$ cat config.mk
export PLATFORM = asap7
export DESIGN_NAME = funcs_arb_flat
export DESIGN_NICKNAME = d
export VERILOG_FILES = /design/src/rtl/funcs_arb_pkg.sv /design/src/rtl/funcs_arb_if.sv /design/src/rtl/funcs_rr_arb.sv /design/src/rtl/funcs_arb.sv /design/src/flat_wrapper.sv
export SDC_FILE = /design/constraint.sdc
export NUM_CORES = 1
export LEC_CHECK = 0
export ABC_CLOCK_PERIOD_IN_PS = 150
export BUFFER_PORTS_ARGS = -buffer_cell BUFx2_ASAP7_75t_R
export CORE_UTILIZATION = 42
export CORNER = BC
export DETAILED_ROUTE_END_ITERATION = 8
export PLACE_DENSITY = 0.84
export SYNTH_ARGS = -nofsm -noshare
export SYNTH_HDL_FRONTEND = slang
export SYNTH_SLANG_ARGS = --single-unit
$ cat constraint.sdc
# times in ps, capacitances in fF
create_clock -name clk -period 150 [get_ports clk]
set_input_delay 7.5 -clock clk [delete_from_list [all_inputs] [get_ports clk]]
set_output_delay 7.5 -clock clk [all_outputs]
set_load 2 [all_outputs]
$ cat src/rtl/funcs_arb_pkg.sv
// Shared types and constants for the two-requester funcs arbiter: opcodes,
// FSM states, the illegal-op result fill and the default datapath width.
package funcs_arb_pkg;

    localparam int DW_DEFAULT = 8;

    // Every bit of the result is set to this value when the opcode is illegal
    localparam logic ILLEGAL_FILL = 1'b1;

    typedef enum logic [2:0] {
        OP_ADD12 = 3'd0,
        OP_SUB34 = 3'd1,
        OP_ADD   = 3'd2,
        OP_XOR   = 3'd3,
        OP_AND   = 3'd4
    } op_e;

    typedef enum logic [1:0] {
        S_IDLE  = 2'd0,
        S_ISSUE = 2'd1,
        S_RESP  = 2'd2
    } state_e;

endpackage

$ cat src/rtl/funcs_arb_if.sv
// Request/response bus between the two requesters (master) and funcs_arb (slave).
// Per-requester fields are packed with requester 0 in the low slice.
interface funcs_arb_if
    import funcs_arb_pkg::*;
#(
    parameter int DW = DW_DEFAULT
);
    logic [1:0]      req_valid;
    logic [1:0]      req_ready;
    logic [5:0]      req_op;
    logic [2*DW-1:0] req_a;
    logic [2*DW-1:0] req_b;
    logic [1:0]      resp_valid;
    logic [1:0]      resp_ready;
    logic [DW-1:0]   resp_data;
    logic            resp_err;

    modport master (
        output req_valid, req_op, req_a, req_b, resp_ready,
        input  req_ready, resp_valid, resp_data, resp_err
    );

    modport slave (
        input  req_valid, req_op, req_a, req_b, resp_ready,
        output req_ready, resp_valid, resp_data, resp_err
    );
endinterface

$ cat src/rtl/funcs_rr_arb.sv
// Two-way round-robin grant: a sole requester wins, a tie goes to the requester
// not granted last. The pointer only moves when a grant is actually taken.
module funcs_rr_arb
    import funcs_arb_pkg::*;
(
    input  logic       clk,
    input  logic       rst,
    input  logic [1:0] req,
    input  logic       update,
    output logic [1:0] gnt
);
    logic last_q, last_d;

    always_comb begin
        gnt    = 2'b00;
        last_d = last_q;
        case (req)
            2'b01:   gnt = 2'b01;
            2'b10:   gnt = 2'b10;
            2'b11:   gnt = last_q ? 2'b01 : 2'b10;
            default: gnt = 2'b00;
        endcase
        if (update) begin
            last_d = gnt[1];
        end
    end

    // Reset as if requester 1 went last so requester 0 wins the first tie
    always_ff @(posedge clk) begin
        if (rst) begin
            last_q <= 1'b1;
        end else begin
            last_q <= last_d;
        end
    end
endmodule

$ cat src/rtl/funcs_arb.sv
// Arbitrates two requesters onto the external funcs datapath, one op per
// IDLE->ISSUE->RESP round. Grant counters exist only with FUNCS_ARB_STATS_EN.
module funcs_arb
    import funcs_arb_pkg::*;
#(
    parameter int DW = DW_DEFAULT
)(
    input  logic          clk,
    input  logic          rst,
    funcs_arb_if.slave    bus,
    output logic [DW-1:0] fn_a,
    output logic [DW-1:0] fn_b,
    output logic [DW-1:0] fn_m,
    output logic [DW-1:0] fn_n,
    output logic          fn_h,
    output logic          fn_i,
    input  logic [DW-1:0] fn_c,
    input  logic [DW-1:0] fn_d,
    input  logic [DW-1:0] fn_o,
    input  logic          fn_j,
    input  logic          fn_k,
    output logic [15:0]   gnt_cnt0,
    output logic [15:0]   gnt_cnt1
);
    state_e        state_q, state_d;
    logic          sel_q, sel_d;
    logic [2:0]    op_q, op_d;
    logic [DW-1:0] a_q, a_d, b_q, b_d, res_q, res_d;
    logic          err_q, err_d;
    logic [1:0]    gnt;
    logic          accept;

    funcs_rr_arb u_rr (
        .clk    (clk),
        .rst    (rst),
        .req    (bus.req_valid),
        .update (accept),
        .gnt    (gnt)
    );

    // Offers are withheld during the reset cycle itself as well as outside IDLE
    assign bus.req_ready = (state_q == S_IDLE && !rst) ? gnt : 2'b00;
    assign accept        = |bus.req_ready;

    always_comb begin
        state_d        = state_q;
        sel_d          = sel_q;
        op_d           = op_q;
        a_d            = a_q;
        b_d            = b_q;
        res_d          = res_q;
        err_d          = err_q;
        fn_a           = '0;
        fn_b           = '0;
        fn_m           = '0;
        fn_n           = '0;
        fn_h           = 1'b0;
        fn_i           = 1'b0;
        bus.resp_valid = 2'b00;
        bus.resp_data  = '0;
        bus.resp_err   = 1'b0;
        case (state_q)
            S_IDLE: begin
                if (accept) begin
                    sel_d   = gnt[1];
                    op_d    = gnt[1] ? bus.req_op[5:3]      : bus.req_op[2:0];
                    a_d     = gnt[1] ? bus.req_a[2*DW-1:DW] : bus.req_a[DW-1:0];
                    b_d     = gnt[1] ? bus.req_b[2*DW-1:DW] : bus.req_b[DW-1:0];
                    state_d = S_ISSUE;
                end
            end
            S_ISSUE: begin
                err_d = 1'b0;
                case (op_q)
                    OP_ADD12: begin fn_a = a_q; res_d = fn_c; end
                    OP_SUB34: begin fn_b = a_q; res_d = fn_d; end
                    OP_ADD:   begin fn_m = a_q; fn_n = b_q; res_d = fn_o; end
                    OP_XOR:   begin fn_h = a_q[0]; fn_i = b_q[0]; res_d = {{(DW-1){1'b0}}, fn_j}; end
                    OP_AND:   begin fn_h = a_q[0]; fn_i = b_q[0]; res_d = {{(DW-1){1'b0}}, fn_k}; end
                    default:  begin res_d = {DW{ILLEGAL_FILL}}; err_d = 1'b1; end
                endcase
                state_d = S_RESP;
            end
            S_RESP: begin
                bus.resp_valid[sel_q] = 1'b1;
                bus.resp_data         = res_q;
                bus.resp_err          = err_q;
                if (bus.resp_ready[sel_q]) begin
                    state_d = S_IDLE;
                end
            end
            default: state_d = S_IDLE;
        endcase
    end

    always_ff @(posedge clk) begin
        if (rst) begin
            state_q <= S_IDLE;
        end else begin
            state_q <= state_d;
        end
    end

    // Operand/result holding registers are only observed in ISSUE/RESP
    always_ff @(posedge clk) begin
        sel_q <= sel_d;
        op_q  <= op_d;
        a_q   <= a_d;
        b_q   <= b_d;
        res_q <= res_d;
        err_q <= err_d;
    end

`ifdef FUNCS_ARB_STATS_EN
    logic [15:0] cnt0_q, cnt0_d, cnt1_q, cnt1_d;

    always_comb begin
        cnt0_d = cnt0_q;
        cnt1_d = cnt1_q;
        if (bus.req_ready[0] && cnt0_q != 16'hFFFF) cnt0_d = cnt0_q + 16'd1;
        if (bus.req_ready[1] && cnt1_q != 16'hFFFF) cnt1_d = cnt1_q + 16'd1;
    end

    always_ff @(posedge clk) begin
        if (rst) begin
            cnt0_q <= 16'd0;
            cnt1_q <= 16'd0;
        end else begin
            cnt0_q <= cnt0_d;
            cnt1_q <= cnt1_d;
        end
    end

    assign gnt_cnt0 = cnt0_q;
    assign gnt_cnt1 = cnt1_q;
`else
    assign gnt_cnt0 = 16'd0;
    assign gnt_cnt1 = 16'd0;
`endif
endmodule

$ cat src/flat_wrapper.sv
// flat-port wrapper written by rule: the top's interface ports become plain ports
module funcs_arb_flat import funcs_arb_pkg::*;
#(
    parameter int DW = DW_DEFAULT
)
  (clk, rst, fn_a, fn_b, fn_m, fn_n, fn_h, fn_i, fn_c, fn_d, fn_o, fn_j, fn_k, gnt_cnt0, gnt_cnt1, bus_req_valid, bus_req_op, bus_req_a, bus_req_b, bus_resp_ready, bus_req_ready, bus_resp_valid, bus_resp_data, bus_resp_err);
  funcs_arb_if #(.DW(DW)) bus_i ();
  input  logic clk;
  input  logic rst;
  output logic [DW-1:0] fn_a;
  output logic [DW-1:0] fn_b;
  output logic [DW-1:0] fn_m;
  output logic [DW-1:0] fn_n;
  output logic fn_h;
  output logic fn_i;
  input  logic [DW-1:0] fn_c;
  input  logic [DW-1:0] fn_d;
  input  logic [DW-1:0] fn_o;
  input  logic fn_j;
  input  logic fn_k;
  output logic [15:0] gnt_cnt0;
  output logic [15:0] gnt_cnt1;
  input wire logic [$bits(bus_i.req_valid)-1:0] bus_req_valid;
  input wire logic [$bits(bus_i.req_op)-1:0] bus_req_op;
  input wire logic [$bits(bus_i.req_a)-1:0] bus_req_a;
  input wire logic [$bits(bus_i.req_b)-1:0] bus_req_b;
  input wire logic [$bits(bus_i.resp_ready)-1:0] bus_resp_ready;
  output wire logic [$bits(bus_i.req_ready)-1:0] bus_req_ready;
  output wire logic [$bits(bus_i.resp_valid)-1:0] bus_resp_valid;
  output wire logic [$bits(bus_i.resp_data)-1:0] bus_resp_data;
  output wire logic [$bits(bus_i.resp_err)-1:0] bus_resp_err;
  assign bus_i.req_valid = bus_req_valid;
  assign bus_i.req_op = bus_req_op;
  assign bus_i.req_a = bus_req_a;
  assign bus_i.req_b = bus_req_b;
  assign bus_i.resp_ready = bus_resp_ready;
  assign bus_req_ready = bus_i.req_ready;
  assign bus_resp_valid = bus_i.resp_valid;
  assign bus_resp_data = bus_i.resp_data;
  assign bus_resp_err = bus_i.resp_err;
  funcs_arb #(.DW(DW)) u_core (.clk(clk), .rst(rst), .bus(bus_i), .fn_a(fn_a), .fn_b(fn_b), .fn_m(fn_m), .fn_n(fn_n), .fn_h(fn_h), .fn_i(fn_i), .fn_c(fn_c), .fn_d(fn_d), .fn_o(fn_o), .fn_j(fn_j), .fn_k(fn_k), .gnt_cnt0(gnt_cnt0), .gnt_cnt1(gnt_cnt1));
endmodule
### Word-level counts from Yosys, hierarchy flattened

Cells that the tools add are included.

| word-level totals | value |
|---|---|
| bits in registers | 32 |
| bits of input ports | 70 |
| output and inout port bits | 79 |
| word-level logic and storage cells | 61 |

| operators by class | value |
|---|---|
| $lt $le $gt $ge | 2 |
| equality and inequality tests | 11 |
| multiplexer cells | 30 |
| reductions and logical operators | 10 |

Operators by type and width:

| operator | count |
|---|---|
| 2-to-1 mux 8 bit | 11 |
| one-hot mux 8 bit (5 select lines) | 1 |
| one-hot mux 2 bit (3 select lines) | 2 |
| 2-to-1 mux 2 bit | 5 |
| 2-to-1 mux 1 bit | 9 |
| == test 2 bit (second input constant) | 3 |
| == test 3 x 2 -> 1 bit (second input constant) | 2 |
| OR reduction 5 bit | 1 |
| == test 2 x 1 -> 1 bit (second input constant) | 2 |
| != test 2 x 1 -> 1 bit (second input constant) | 2 |
| AND reduction 2 bit | 2 |
| OR reduction 2 bit | 2 |
| == test 3 x 1 -> 1 bit (second input constant) | 1 |
| == test 3 bit (second input constant) | 1 |
| zero test 3 bit | 1 |
| 2-to-1 mux 3 bit | 1 |
| logical AND 1 bit | 2 |
| zero test 2 bit | 1 |
| less-than comparator 1 x 2 -> 1 bit (second input constant) | 1 |
| demux 1 bit (select 1 bit) | 1 |
| greater-or-equal comparator 1 bit (second input constant) | 1 |
| zero test 1 bit | 1 |

### Longest topological paths before layout

Gate-level depths: netlist of run 1.

| logic depth | value |
|---|---|
| depth in word-level cells | 6 |
| depth in mapped cells | 5 |
| depth with buffers taken out | 4 |

### By module

Synthesis of run 1 repeated with hierarchy kept, for this count alone.

| unflattened totals | value |
|---|---|
| cells, all modules | 299 |
| area total of the unflattened synthesis | 33.359 µm² |

Modules (own cells, without submodules):

| module | instances | cells an instance | area each (µm²) | seq. area each (µm²) |
|---|---|---|---|---|
| funcs_arb | 1 | 292 | 32.528 | 9.040 |
| funcs_rr_arb | 1 | 7 | 0.831 | 0.292 |

### Least setup slack after synthesis of run 1

No wires, ideal clock.

| timing path | value |
|---|---|
| path kind | register -> register |
| start point | register u_core.op_q[1] |
| end point | register u_core.res_q[2] |
| setup time | 15.0 ps |
| arrival | 136.7 ps |
| required time | 135.0 ps |
| setup slack | -1.7 ps |
| cell stages (with the launch flop) | 6 |
| buffers on the path | 2 |
| period minus slack after synthesis | 151.7 ps |
| cell sequence | DFFHQNx1 > BUFx6f > AND3x2 > BUFx3 > AO21x1 > OA22x2 |

| on the way | value |
|---|---|
| cells in the longest elaborated chain, start to end | 2 |
| elaborated cells on any way between the ends | 6 |
| those cells by class | eq/ne (4); mux (1); reduce/logical (1) |

RTL lines:

| what | line | text |
|---|---|---|
| from (decl) | funcs_arb.sv:27 | `logic [2:0] op_q, op_d;` |
| from (signal assigned) | funcs_arb.sv:107 | `op_q <= op_d;` |
| == test 3 bit, or another cell as far along | funcs_arb.sv:74 | `case (op_q)` |
| one-hot mux 8 bit (5 select lines) (*) | funcs_arb.sv:74 |  |
| to (signal assigned) | funcs_arb.sv:110 | `res_q <= res_d;` |
| to (decl) | funcs_arb.sv:28 | `logic [DW-1:0] a_q, a_d, b_q, b_d, res_q, res_d;` |

Every way passes the cells marked *; elsewhere a longest branch is shown, timed or not.
A chain may end at the register's enable or synchronous reset.

### Final worst setup path of run 1

| timing path | value |
|---|---|
| start point | register u_core.op_q[1] |
| end point | output fn_b[7] |

| on the way | value |
|---|---|
| cells in the longest elaborated chain, start to end | 3 |

RTL lines:

| what | line | text |
|---|---|---|
| == test 3 x 1 -> 1 bit | funcs_arb.sv:74 |  |
| 2-to-1 mux 8 bit | funcs_arb.sv:74 |  |
| 2-to-1 mux 8 bit | funcs_arb.sv:62 | `case (state_q)` |
| to (decl) | flat_wrapper.sv:11 | `output logic [DW-1:0] fn_b;` |

Every way passes these cells.

==> summary.txt, run 1 <==
Routing
  • Post-route ant nets: 0
  • Vias per cell: 6.118
  • First-pass DRT Iterations: 3
  • DRT iter0 DRCs: 42
  • Post-route DRC violation count: 0
  • Wl on M2: approximately 330 µm
  • DR WL M4: 103 µm
  • Drt wl/cell: roughly 1.7 µm
  • WL final: roughly 970 µm
  • Vias: around 3400
  • Routed wl M3: ~440 µm

Clock network
  • Clk sinks: 32
  • CTS tree: done
  • Total CTS buffers: 5
  • Htree depth: 2
  • Clk buf depth: 2
  • Worst-Skew Late Latency: about 36 ps
  • Clk slew on worst S/H paths: roughly 20 ps
  • Root Buffer: BUFx2

Synthesis
  • Syn Inst Count: a little under 300
  • Post-synthesis adder-cell area fraction: 0%
  • Top cells by area, synth: DFFHQNx1 27%, AOI211x1 10%, BUFx2 10%
  • Sequential area share after synthesis: between 20% and 30%
  • Ys flop type: DFFHQNx1
  • Yosys top cell area share: about 27%
  • Main combinational cell family by area after synthesis: compound AO/OA/AOI/OAI gates
  • Compound-cell area share of the yosys netlist: between 30% and 40%
  • Synth Cell Area: around 35 µm²
  • Area leader, netlist: DFFHQNx1
  • XOR/XNOR share of the synthesized area: 0%
  • Synth Warn #: 1
  • Post-synth ARST share: 0%
  • Yosys cell types: 24
  • Flops & latches, synth: 32
  • Post-synthesis simple-gate area fraction: 21.83%
  • Syn Area/Cell: 0.1163 µm²

Critical path
  • Reg2Reg Capture Point: u_core.res_q[2]$_SDFFCE_PN1P_
  • Timing endpoint of the critical path: fn_b[7]
  • CP peak stage delay: 49 ps
  • Flop2flop setup slack: -14 ps
  • Crit path top cell by count: BUFx3
  • Slowest CP cell: DFFHQNx1
  • Crit end category: output port
  • CP arrival: between 150 and 200 ps
  • Critical Path RT: ~140 ps
  • WS Path Type: reg2out
  • Worst-path fanout max: 8
  • FF-to-FF Start: u_core.op_q[2]$_DFFE_PP_
  • Startpoint Class: register
  • Worst Reg-to-Reg Cells: 6
  • Cells along the critical path: BUFx3, AND2x4, NAND2x2, OR3x1, INVx1, BUFx3
  • Worst Setup SP: u_core.op_q[1]$_DFFE_PP_

Timing
  • Setup Skew: 2.279 ps
  • Final min period: roughly 180 ps
  • Count of final setup violators: 73
  • Setup ws final: -31.86 ps
  • Fmax: 5499 MHz
  • RSZ-0062 raised after global routing: yes
  • Worst-Margin Slew: approximately 40 ps
  • Final Hold Vio Count: 0
  • Final worst path period share: 121.2%
  • Final Max Tran Viols: 0
  • Rel. slew slack: approximately 87%

Floorplan
  • Num rows: 33
  • Die width: 11.09 µm
  • Die height: around 11 µm
  • Initial Util: roughly 43%
  • IO Count: 149
  • Die Area: around 120 µm²
  • Core area: 80.35 µm²

Global routing
  • Total gr overflow: 0
  • Largest net degree at the start of global routing: 24
  • GRT Total Usage: under 10%
  • Vias in the first global route: ~3400
  • First-pass GRT wire length: between 1500 and 2000 µm

Layout
  • Layout Nets: 564
  • Syn-to-layout area delta: 52.61%
  • ANT cells: 0
  • Post-layout util: 65.85%
  • Fillers: around 440
  • Share of cells above drive strength 1: a little under three fifths

Pwr
  • Pwr per Cell Area: roughly 27000 nW/µm²
  • Lkg Pwr: between 30 and 40 nW
  • Worst vdd ir: 6190 µV

Min path
  • Hold Path Class: in2reg

Outcome
  • Outcome: complete, but fails checks
  • Failing checks: setup timing

Placed design
  • Dpl ws: -8.149 ps
  • DP HPWL: approximately 730 µm
  • RD Place Congestion: 0.5646
  • IO Port Bufs: ~120

Run
  • Maximum Capacitance Violations: 0
==> where the power goes <==
group,leakage (nW),switching [W],internal (W)
combinational,28.4,0.000324,0.000385
sequential,4.73,0.0000829,0.000487
clock,0.217,0.0000995,0.0000454
total,33.3,0.000506,0.000917
==> routing by layer <==
metal | part of all wire [%] | track usage, % | up-vias
M7 | 0 | 0 | -
M6 | 0 | 0 | 0
M1 | - | - | 1354
M3 | 46 | 17.82 | 265
M5 | 10 | 5.973 | 0
M4 | 11 | 3.318 | 95
M2 | 34 | 18.67 | 1700
==> cells in the mapped netlist (all sizes together), types with 5 or more instances <==
| master | instances |
|---|---|
| AND2 | 9 |
| INV | 32 |
| NAND2 | 8 |
| AOI21 | 23 |
| OR3 | 15 |
| OA22 | 5 |
| OA211 | 20 |
| AOI211 | 20 |
| BUF | 57 |
| AO21 | 12 |
| NOR2 | 15 |
| AND3 | 36 |
| DFFHQN | 32 |
| OA21 | 8 |
==> sequential cells by signal, summed over array words and instances, names as in the netlist <==
name                flops
u_core.a_q              8
u_core.b_q              8
u_core.res_q            8
u_core.op_q             3
u_core.state_q          2
u_core.err_q            1
u_core.sel_q            1
u_core.u_rr.last_q      1
==> cell type report <==
type / instances / area (µm²) / share of cell area, %
tap: 66 / 1.925 / 3.637
multi-input combinational: 176 / 19.74 / 37.31
clock buffer: 5 / 0.3645 / 0.6889
tie: 32 / 1.400 / 2.645
timing repair buffer: 215 / 18.68 / 35.30
inverter: 32 / 1.443 / 2.728
sequential: 32 / 9.360 / 17.69
==> worst max-delay path: cells and delay by family, from the launching register on <==
family,cells,cell delay (ps)
flip-flops,1,49
AND/OR/NAND/NOR,3,49
buffers and inverters,3,39
==> how the worst min path moves through the flow <==
| stage | start | endpoint | slack, ps | cells after the start |
|---|---|---|---|---|
| finish | bus_req_op[1] | u_core.op_q[1]$_DFFE_PP_ | 0.1 | 4 |
| global route | bus_req_op[1] | u_core.op_q[1]$_DFFE_PP_ | 0.1 | 4 |
| CTS | bus_resp_ready[1] | u_core.state_q[1]$_SDFFE_PP0P_ | 0.003 | 4 |
| detailed placement | rst | u_core.state_q[1]$_SDFFE_PP0P_ | 22 | 2 |
| global placement | rst | u_core.state_q[1]$_SDFFE_PP0P_ | 22 | 2 |
| floorplan | rst | u_core.state_q[1]$_SDFFE_PP0P_ | 4 | 1 |
==> layout by cell type, fill, tap and decap left out, drive strengths merged <==
| master | count |
|---|---|
| AOI211 | 20 |
| OA21 | 8 |
| OR3 | 15 |
| AO222 | 1 |
| NAND2 | 8 |
| AND3 | 36 |
| OA22 | 5 |
| OAI21 | 2 |
| AND2 | 9 |
| NOR2 | 15 |
| AO21 | 12 |
| TIELO | 32 |
| OA211 | 20 |
| INV | 32 |
| AOI22 | 2 |
| AOI21 | 23 |
| DFFHQN | 32 |
| BUF | 220 |
==> cell families (layout without fill, tap and decap cells) <==
group | Yosys count | after routing
flip-flops | 32 | 32
buffers and inverters | 89 | 252
other | 1 | 32
AO/OA/AOI/OAI | 93 | 93
AND/OR/NAND/NOR | 83 | 83
==> through the flow <==
stage	total power, W	instance area, µm²	setup TNS (ps)	hold slack (ps)	cells
after floorplan	0.001019	36.09	0	3.828	329
after global placement	0.001163	45.53	-23.26	22.38	489
after detailed placement	0.001173	45.53	-48.45	22.39	489
after CTS	0.001395	51.80	-1163	0.003306	552
after global routing	0.001471	52.91	-1574	0.1123	558
final	0.001424	52.91	-1236	0.1212	558
==> timing repair <==
| item | 4_1_cts | 5_1_grt |
|---|---|---|
| hold buffers | 47 | 1 |
| setup buffers | 11 | 2 |
| cloned | 0 | 4 |
| hold endpoints to repair | 28 | 1 |
| gates resized for setup | 64 | 20 |
| pin swaps | 16 | 15 |
| endpoints found under the setup margin | 52 | 75 |
Power figures use the tool's default switching activity.
==> run 2, diff against run 1 <==
Settings changed: CORE_MARGIN set to 1.5.
==> run 2 against run 1 <==
Net effect: the flow still finishes with violations (setup timing); power is 14% higher; final cell count is 2.3% higher; non-clock buffer count is 10 higher; largest power group unchanged.
==> summary.txt, run 2 (synthesis results as in run 1) <==
Outcome
  • Outcome: complete, but fails checks
  • Failing checks: setup timing

Critical path
  • Worst-path fanout max: 8
  • WS Path Type: reg2out
  • Crit end category: output port
  • CP arrival: between 150 and 200 ps
  • Critical Path RT: approximately 140 ps
  • Startpoint Class: register

Routing
  • WL final: approximately 1200 µm
  • Vias: ~3600
  • Routed wl M3: 600 µm
  • Post-route DRC violation count: 0
  • Wl on M2: roughly 350 µm
  • Drt wl/cell: 2.075 µm
  • Vias per cell: about 6.4
  • Post-route ant nets: 0
  • First-pass DRT Iterations: 3
  • DR WL M4: 148 µm
  • DRT iter0 DRCs: 83

Timing
  • Worst-Margin Slew: between 90 and 100 ps
  • Setup Skew: between 3 and 4 ps
  • TNS Setup: -1837 ps
  • Final min period: 190.9 ps
  • Fmax: roughly 5200 MHz
  • Count of final setup violators: 70
  • RSZ-0062 raised after global routing: yes
  • Final Max Tran Viols: 0
  • Final worst path period share: 127.2%
  • Final hold slack: 2.738 ps
  • Final Hold Vio Count: 0
  • Rel. slew slack: a little under three quarters
  • Setup ws final: -40.87 ps

Global routing
  • Total gr overflow: 0
  • Vias in the first global route: roughly 3400
  • GRT Total Usage: 8.958%
  • First-pass GRT wire length: 1719 µm
  • Largest net degree at the start of global routing: 24

Clock network
  • Clk sinks: 32
  • CTS tree: done
  • Clk buf depth: 2
  • Root Buffer: BUFx2
  • Worst-Skew Late Latency: 39 ps
  • Clk slew on worst S/H paths: approximately 26 ps
  • Total CTS buffers: 5
  • Htree depth: 2

Placed design
  • Cells after DPL: 481
  • IO Port Bufs: ~120
  • DP HPWL: approximately 830 µm
  • RD Place Congestion: 0.5439
  • Placed inst area: about 45 µm²

Run
  • Maximum Capacitance Violations: 0

Floorplan
  • Initial Util: 42.89%
  • Die Area: roughly 150 µm²
  • Die height: approximately 12 µm
  • Num rows: 33
  • Die width: roughly 12 µm
  • IO Count: 149
  • Core area: 80.83 µm²

Layout
  • ANT cells: 0
  • Register area: approximately 9.3 µm²
  • Fillers: 359
  • Layout Nets: approximately 570
  • Commonest cells after routing, fill and taps aside: 127 x BUFx2, 76 x BUFx3, 34 x AND3x1
  • Share of cells above drive strength 1: between 50 and 60%
  • Area of the multi-input gates: between 15 and 20 µm²
  • Syn-to-layout area delta: 57.86%
  • Biggest regs: u_core.a_q (8), u_core.b_q (8), u_core.res_q (8)
  • Most common cell after layout, fill and taps aside: BUFx2
  • Final instance area: between 50 and 60 µm²
  • Final cell count without fillers: 571

Pwr
  • Pwr per Cell Area: between 20000 and 30000 nW/µm²
  • Lkg Pwr: around 35 nW
  • Overall power: between 0.0015 and 0.002 W
  • Worst vdd ir: roughly 7700 µV

Min path
  • Hold Path Class: in2reg
[run 2: worst max-delay path, stage by stage, from the launching register on]
cell and delay (ps):
DFFHQNx1 51, BUFx6f 18, AND2x4 15, NAND2x2 12, OR3x1 25, INVx1 7
BUFx3 14
[run 2: stage by stage]
stage / util (%) / setup WS (ps)
2_1_floorplan: - / 0.9797
3_3_place_gp: 55.39 / -3.812
3_5_place_dp: 55.39 / -7.545
4_1_cts: 65.26 / -37.15
5_1_grt: 67.71 / -46.09
6_report: 67.71 / -40.87
[run 2: timing repair]
item,CTS,global route
endpoints found under the setup margin,52,75
pin swaps,21,19
endpoints found under the hold margin,29,0
resized for setup,53,40
gates cloned,0,5
setup buffers,18,8
hold buffers,53,0
[run 2: routing by layer]
| layer | part of all wire, % | GRT usage, % | up-vias |
|---|---|---|---|
| M3 | 51 | 19.13 | 330 |
| M4 | 12 | 4.274 | 85 |
| M6 | 0 | 0 | 0 |
| M2 | 30 | 16.31 | 1839 |
| M5 | 6.9 | 3.821 | 0 |
| M7 | 0 | 0 | - |
| M1 | - | - | 1377 |
[run 2: worst paths after layout]
kind	cells past startpoint	slack, ps	from	endpoint
worst min-delay path	4	3	bus_req_a[8]	u_core.a_q[0]$_DFFE_PP_
worst min register to register	1	38	u_core.b_q[4]$_DFFE_PP_	u_core.b_q[4]$_DFFE_PP_
worst max register to register	7	-23	u_core.op_q[0]$_DFFE_PP_	u_core.res_q[3]$_SDFFCE_PN1P_
worst max-delay path	6	-41	u_core.op_q[1]$_DFFE_PP_	fn_b[2]
[run 2: power by group]
group | leakage, nW | internal [W] | total [W] | switching (W)
Sequential | 4.69 | 0.000486 | 0.000572 | 0.0000859
Clock | 0.951 | 0.000182 | 0.000307 | 0.000125
Combinational | 29.4 | 0.000407 | 0.000748 | 0.000341
Total | 35.0 | 0.00107 | 0.00163 | 0.000551
[run 2: layout make-up]
| cell class | count | share of cell area (%) |
|---|---|---|
| sequential | 32 | 17.08 |
| tap | 66 | 3.516 |
| tie | 32 | 2.557 |
| inverter | 32 | 2.690 |
| multi-input combinational | 176 | 36.07 |
| clock inverter | 1 | 0.1332 |
| clock buffer | 7 | 1.891 |
| timing repair buffer | 225 | 36.07 |
==> run 3, diff against run 2 <==
Settings changed: ABC_AREA set to 1, CORE_UTILIZATION 42 to 43.
==> run 3 against run 2 <==
Net effect: the run still ends with setup timing unresolved; first-iteration DRC count is 49% lower; die area is 4.8% higher; cell area is 11% higher; non-clock buffer count is 28 higher; clock power is 35% lower; count of clock-buffer cells in the layout is 1 higher; sequential power is 3.8% lower; largest power group unchanged.
==> summary.txt, run 3 <==
Layout
  • Commonest cells after routing, fill and taps aside: 165 x BUFx2, 64 x BUFx3, 43 x AND3x1, 43 x AND2x2, 32 x TIELOx1
  • Area of the multi-input gates: between 20 and 25 µm²
  • Biggest regs: u_core.a_q (8), u_core.b_q (8), u_core.res_q (8)
  • Syn-to-layout area delta: 60.58%
  • Register area: 9.390 µm²
  • ANT cells: 0
  • Fillers: around 410
  • Most common cell after layout, fill and taps aside: BUFx2
  • Layout Nets: 641
  • Share of cells above drive strength 1: roughly 65%
  • Final instance area: 60.64 µm²

Critical path
  • Startpoint Class: register
  • Slowest CP cell: DFFHQNx2
  • WS Path Type: reg2out
  • Worst Reg-to-Reg Cells: 7
  • Crit end category: output port
  • Buf+Inv Stages, Crit Path: 3
  • CP arrival: between 150 and 200 ps
  • Critical Path RT: between 100 and 150 ps
  • Flop2flop setup slack: -15 ps
  • Cells along the critical path: BUFx6f, NOR2x2, BUFx12f, AND3x1, BUFx3
  • CP delay by family, top: buffers and inverters
  • Worst-path fanout max: 31
  • CP peak stage delay: around 47 ps
  • Reg2Reg Capture Point: u_core.res_q[6]$_SDFFCE_PN1P_
  • FF-to-FF Start: u_core.op_q[1]$_DFFE_PP_

Routing
  • Drt wl/cell: ~1.8 µm
  • DRT iter0 DRCs: 42
  • First-pass DRT Iterations: 3
  • Vias: about 3500
  • WL final: approximately 1100 µm
  • Post-route ant nets: 0
  • Post-route DRC violation count: 0
  • Vias per cell: 5.544

Timing
  • Worst-Margin Slew: between 30 and 40 ps
  • Final Max Tran Viols: 0
  • Setup Skew: around 3.0 ps
  • Count of final setup violators: 75
  • Rel. slew slack: between 80 and 90%
  • Fmax: about 5300 MHz
  • Final Hold Vio Count: 0
  • Final worst path period share: 124.8%
  • Final min period: roughly 190 ps
  • RSZ-0062 raised after global routing: yes
  • Setup ws final: -37.16 ps

Floorplan
  • Core area: 85.76 µm²
  • Die width: 12.37 µm
  • IO Count: 149
  • Initial Util: between 40% and 50%
  • Die Area: about 150 µm²
  • Num rows: 34
  • Die height: 12.37 µm

Synthesis
  • Ys flop type: DFFHQNx1
  • Area leader, netlist: DFFHQNx1
  • Syn Inst Count: roughly 330
  • Count leader, synth: AND3x1
  • Sequential area share after synthesis: between 20% and 30%
  • Synth Warn #: 1
  • Yosys top cell area share: between 20% and 30%
  • Top post-synthesis cells by count: 45 x AND3x1, 43 x AND2x2, 38 x BUFx2, 32 x DFFHQNx1, 31 x INVx1
  • Flops & latches, synth: 32
  • Yosys cell types: 26
  • Top cells by area, synth: DFFHQNx1 25%, NAND2x2 12%, AND3x1 10%
  • Syn Area/Cell: ~0.11 µm²
  • Synth Cell Area: ~38 µm²
  • Post-synth ARST share: 0%

Clock network
  • Worst-Skew Late Latency: around 38 ps
  • Clk slew on worst S/H paths: roughly 23 ps
  • CTS tree: done
  • Clk sinks: 32
  • Clk buf depth: 2
  • Htree depth: 2
  • Root Buffer: BUFx2
  • Total CTS buffers: 5

Placed design
  • IO Port Bufs: about 120
  • RD Place Congestion: between 0.5 and 0.6
  • Placed inst area: slightly below 50 µm²
  • DP HPWL: 802.2 µm

Min path
  • WHS Endpoint: u_core.res_q[5]$_SDFFCE_PN1P_
  • Hold Path Class: in2reg
  • Hold Path Origin: fn_d[5]
  • Hold path depth: 5

Global routing
  • Total gr overflow: 0
  • GRT Total Usage: roughly 8.9%
  • Vias in the first global route: 3705
  • Largest net degree at the start of global routing: 32
  • First-pass GRT wire length: approximately 1700 µm

Pwr
  • Overall power: between 0.0015 and 0.002 W
  • Lkg Pwr: between 40 and 50 nW
  • Pwr per Cell Area: 29000 nW/µm²
  • Worst vdd ir: ~9300 µV

Run
  • Maximum Capacitance Violations: 0

Outcome
  • Failing checks: setup timing
  • Outcome: complete, but fails checks
## run 3: cell types whose count changed in the layout (fill, tap and decap cells not counted), sizes merged, moves of 6 or more
cell    before  now
AOI21       23   11
OR3         15    0
AOI211      20    0
OA211       20    2
OA21         8    2
AND3        36   46
AND2         9   43
OAI21        2   22
BUF        232  261
INV         33   41
NAND2        8   44
NOR2        15   22
AO21        12    3
AOI22        2    8
## run 3: worst max-delay path by stage
stage                                     from  cells past startpoint                      end  slack [ps]
3_5_place_dp   u_core.u_rr.last_q$_SDFFE_PP1P_                      5  u_core.a_q[0]$_DFFE_PP_          -8
4_1_cts               u_core.op_q[1]$_DFFE_PP_                      5                  fn_n[7]         -34
2_1_floorplan   u_core.state_q[0]$_SDFFE_PP0P_                      6  u_core.a_q[0]$_DFFE_PP_        -0.3
5_1_grt               u_core.op_q[1]$_DFFE_PP_                      5                  fn_n[1]         -41
3_3_place_gp   u_core.u_rr.last_q$_SDFFE_PP1P_                      5  u_core.a_q[0]$_DFFE_PP_          -4
6_report        u_core.state_q[0]$_SDFFE_PP0P_                      5                  fn_a[4]         -37
## run 3: cell type report
cell class / count / area share [%]
Clock buffer: 8 / 1.106
Inverter: 41 / 3.462
Multi-Input combinational cell: 206 / 37.58
Sequential cell: 32 / 15.48
Tap cell: 68 / 3.270
Tie cell: 32 / 2.308
Timing Repair Buffer: 253 / 36.79
## run 3: power breakdown
part,internal (W),switching (W),total (W)
combinational,0.000487,0.000523,0.00101
clock,0.0000852,0.000113,0.000199
sequential,0.000501,0.0000489,0.000550
## run 3: repair_timing
item,in CTS,in global routing
setup buffers,16,8
hold buffers,84,0
setup endpoints to repair,66,77
gates resized for setup,85,23
pin swaps,13,7
hold endpoints to repair,29,0
gates cloned,2,1
## run 3: logic make-up after synthesis
| logic type | share of synthesized area (%) |
|---|---|
| buf+inv | 17.10 |
| flops | 24.71 |
| simple gates | 42.86 |
| compound gates | 15.21 |
| other cells | 0.1158 |
## run 3: stage by stage
| stage | utilization (%) | setup TNS, ps | hold WS [ps] | setup slack [ps] | cells |
|---|---|---|---|---|---|
| after floorplan | - | -0.2736 | 2.234 | -0.2736 | 362 |
| after global placement | 56.39 | -35.91 | 16.67 | -4.223 | 526 |
| final | 70.71 | -1650 | 4.613 | -37.16 | 640 |
| after CTS | 69.45 | -1585 | 3.917 | -34.45 | 636 |
| after detailed placement | 56.39 | -117.6 | 16.84 | -7.836 | 526 |
| after global routing | 70.71 | -2028 | 3.530 | -41.27 | 640 |
## run 3: routing by layer
layer,GRT usage [%],routed length (µm)
M5,4.852,107
M6,0,0
M3,20.12,587
M2,15.40,336
M4,2.933,107
M7,0,0
## run 3: worst register-to-register path: stages (launching register included)
cell and delay, ps:
DFFHQNx2 55, NAND2x2 18, BUFx6f 15, BUFx6f 11
AO21x1 15, BUFx6f 19, NOR2x2 15, AOI21x1 9
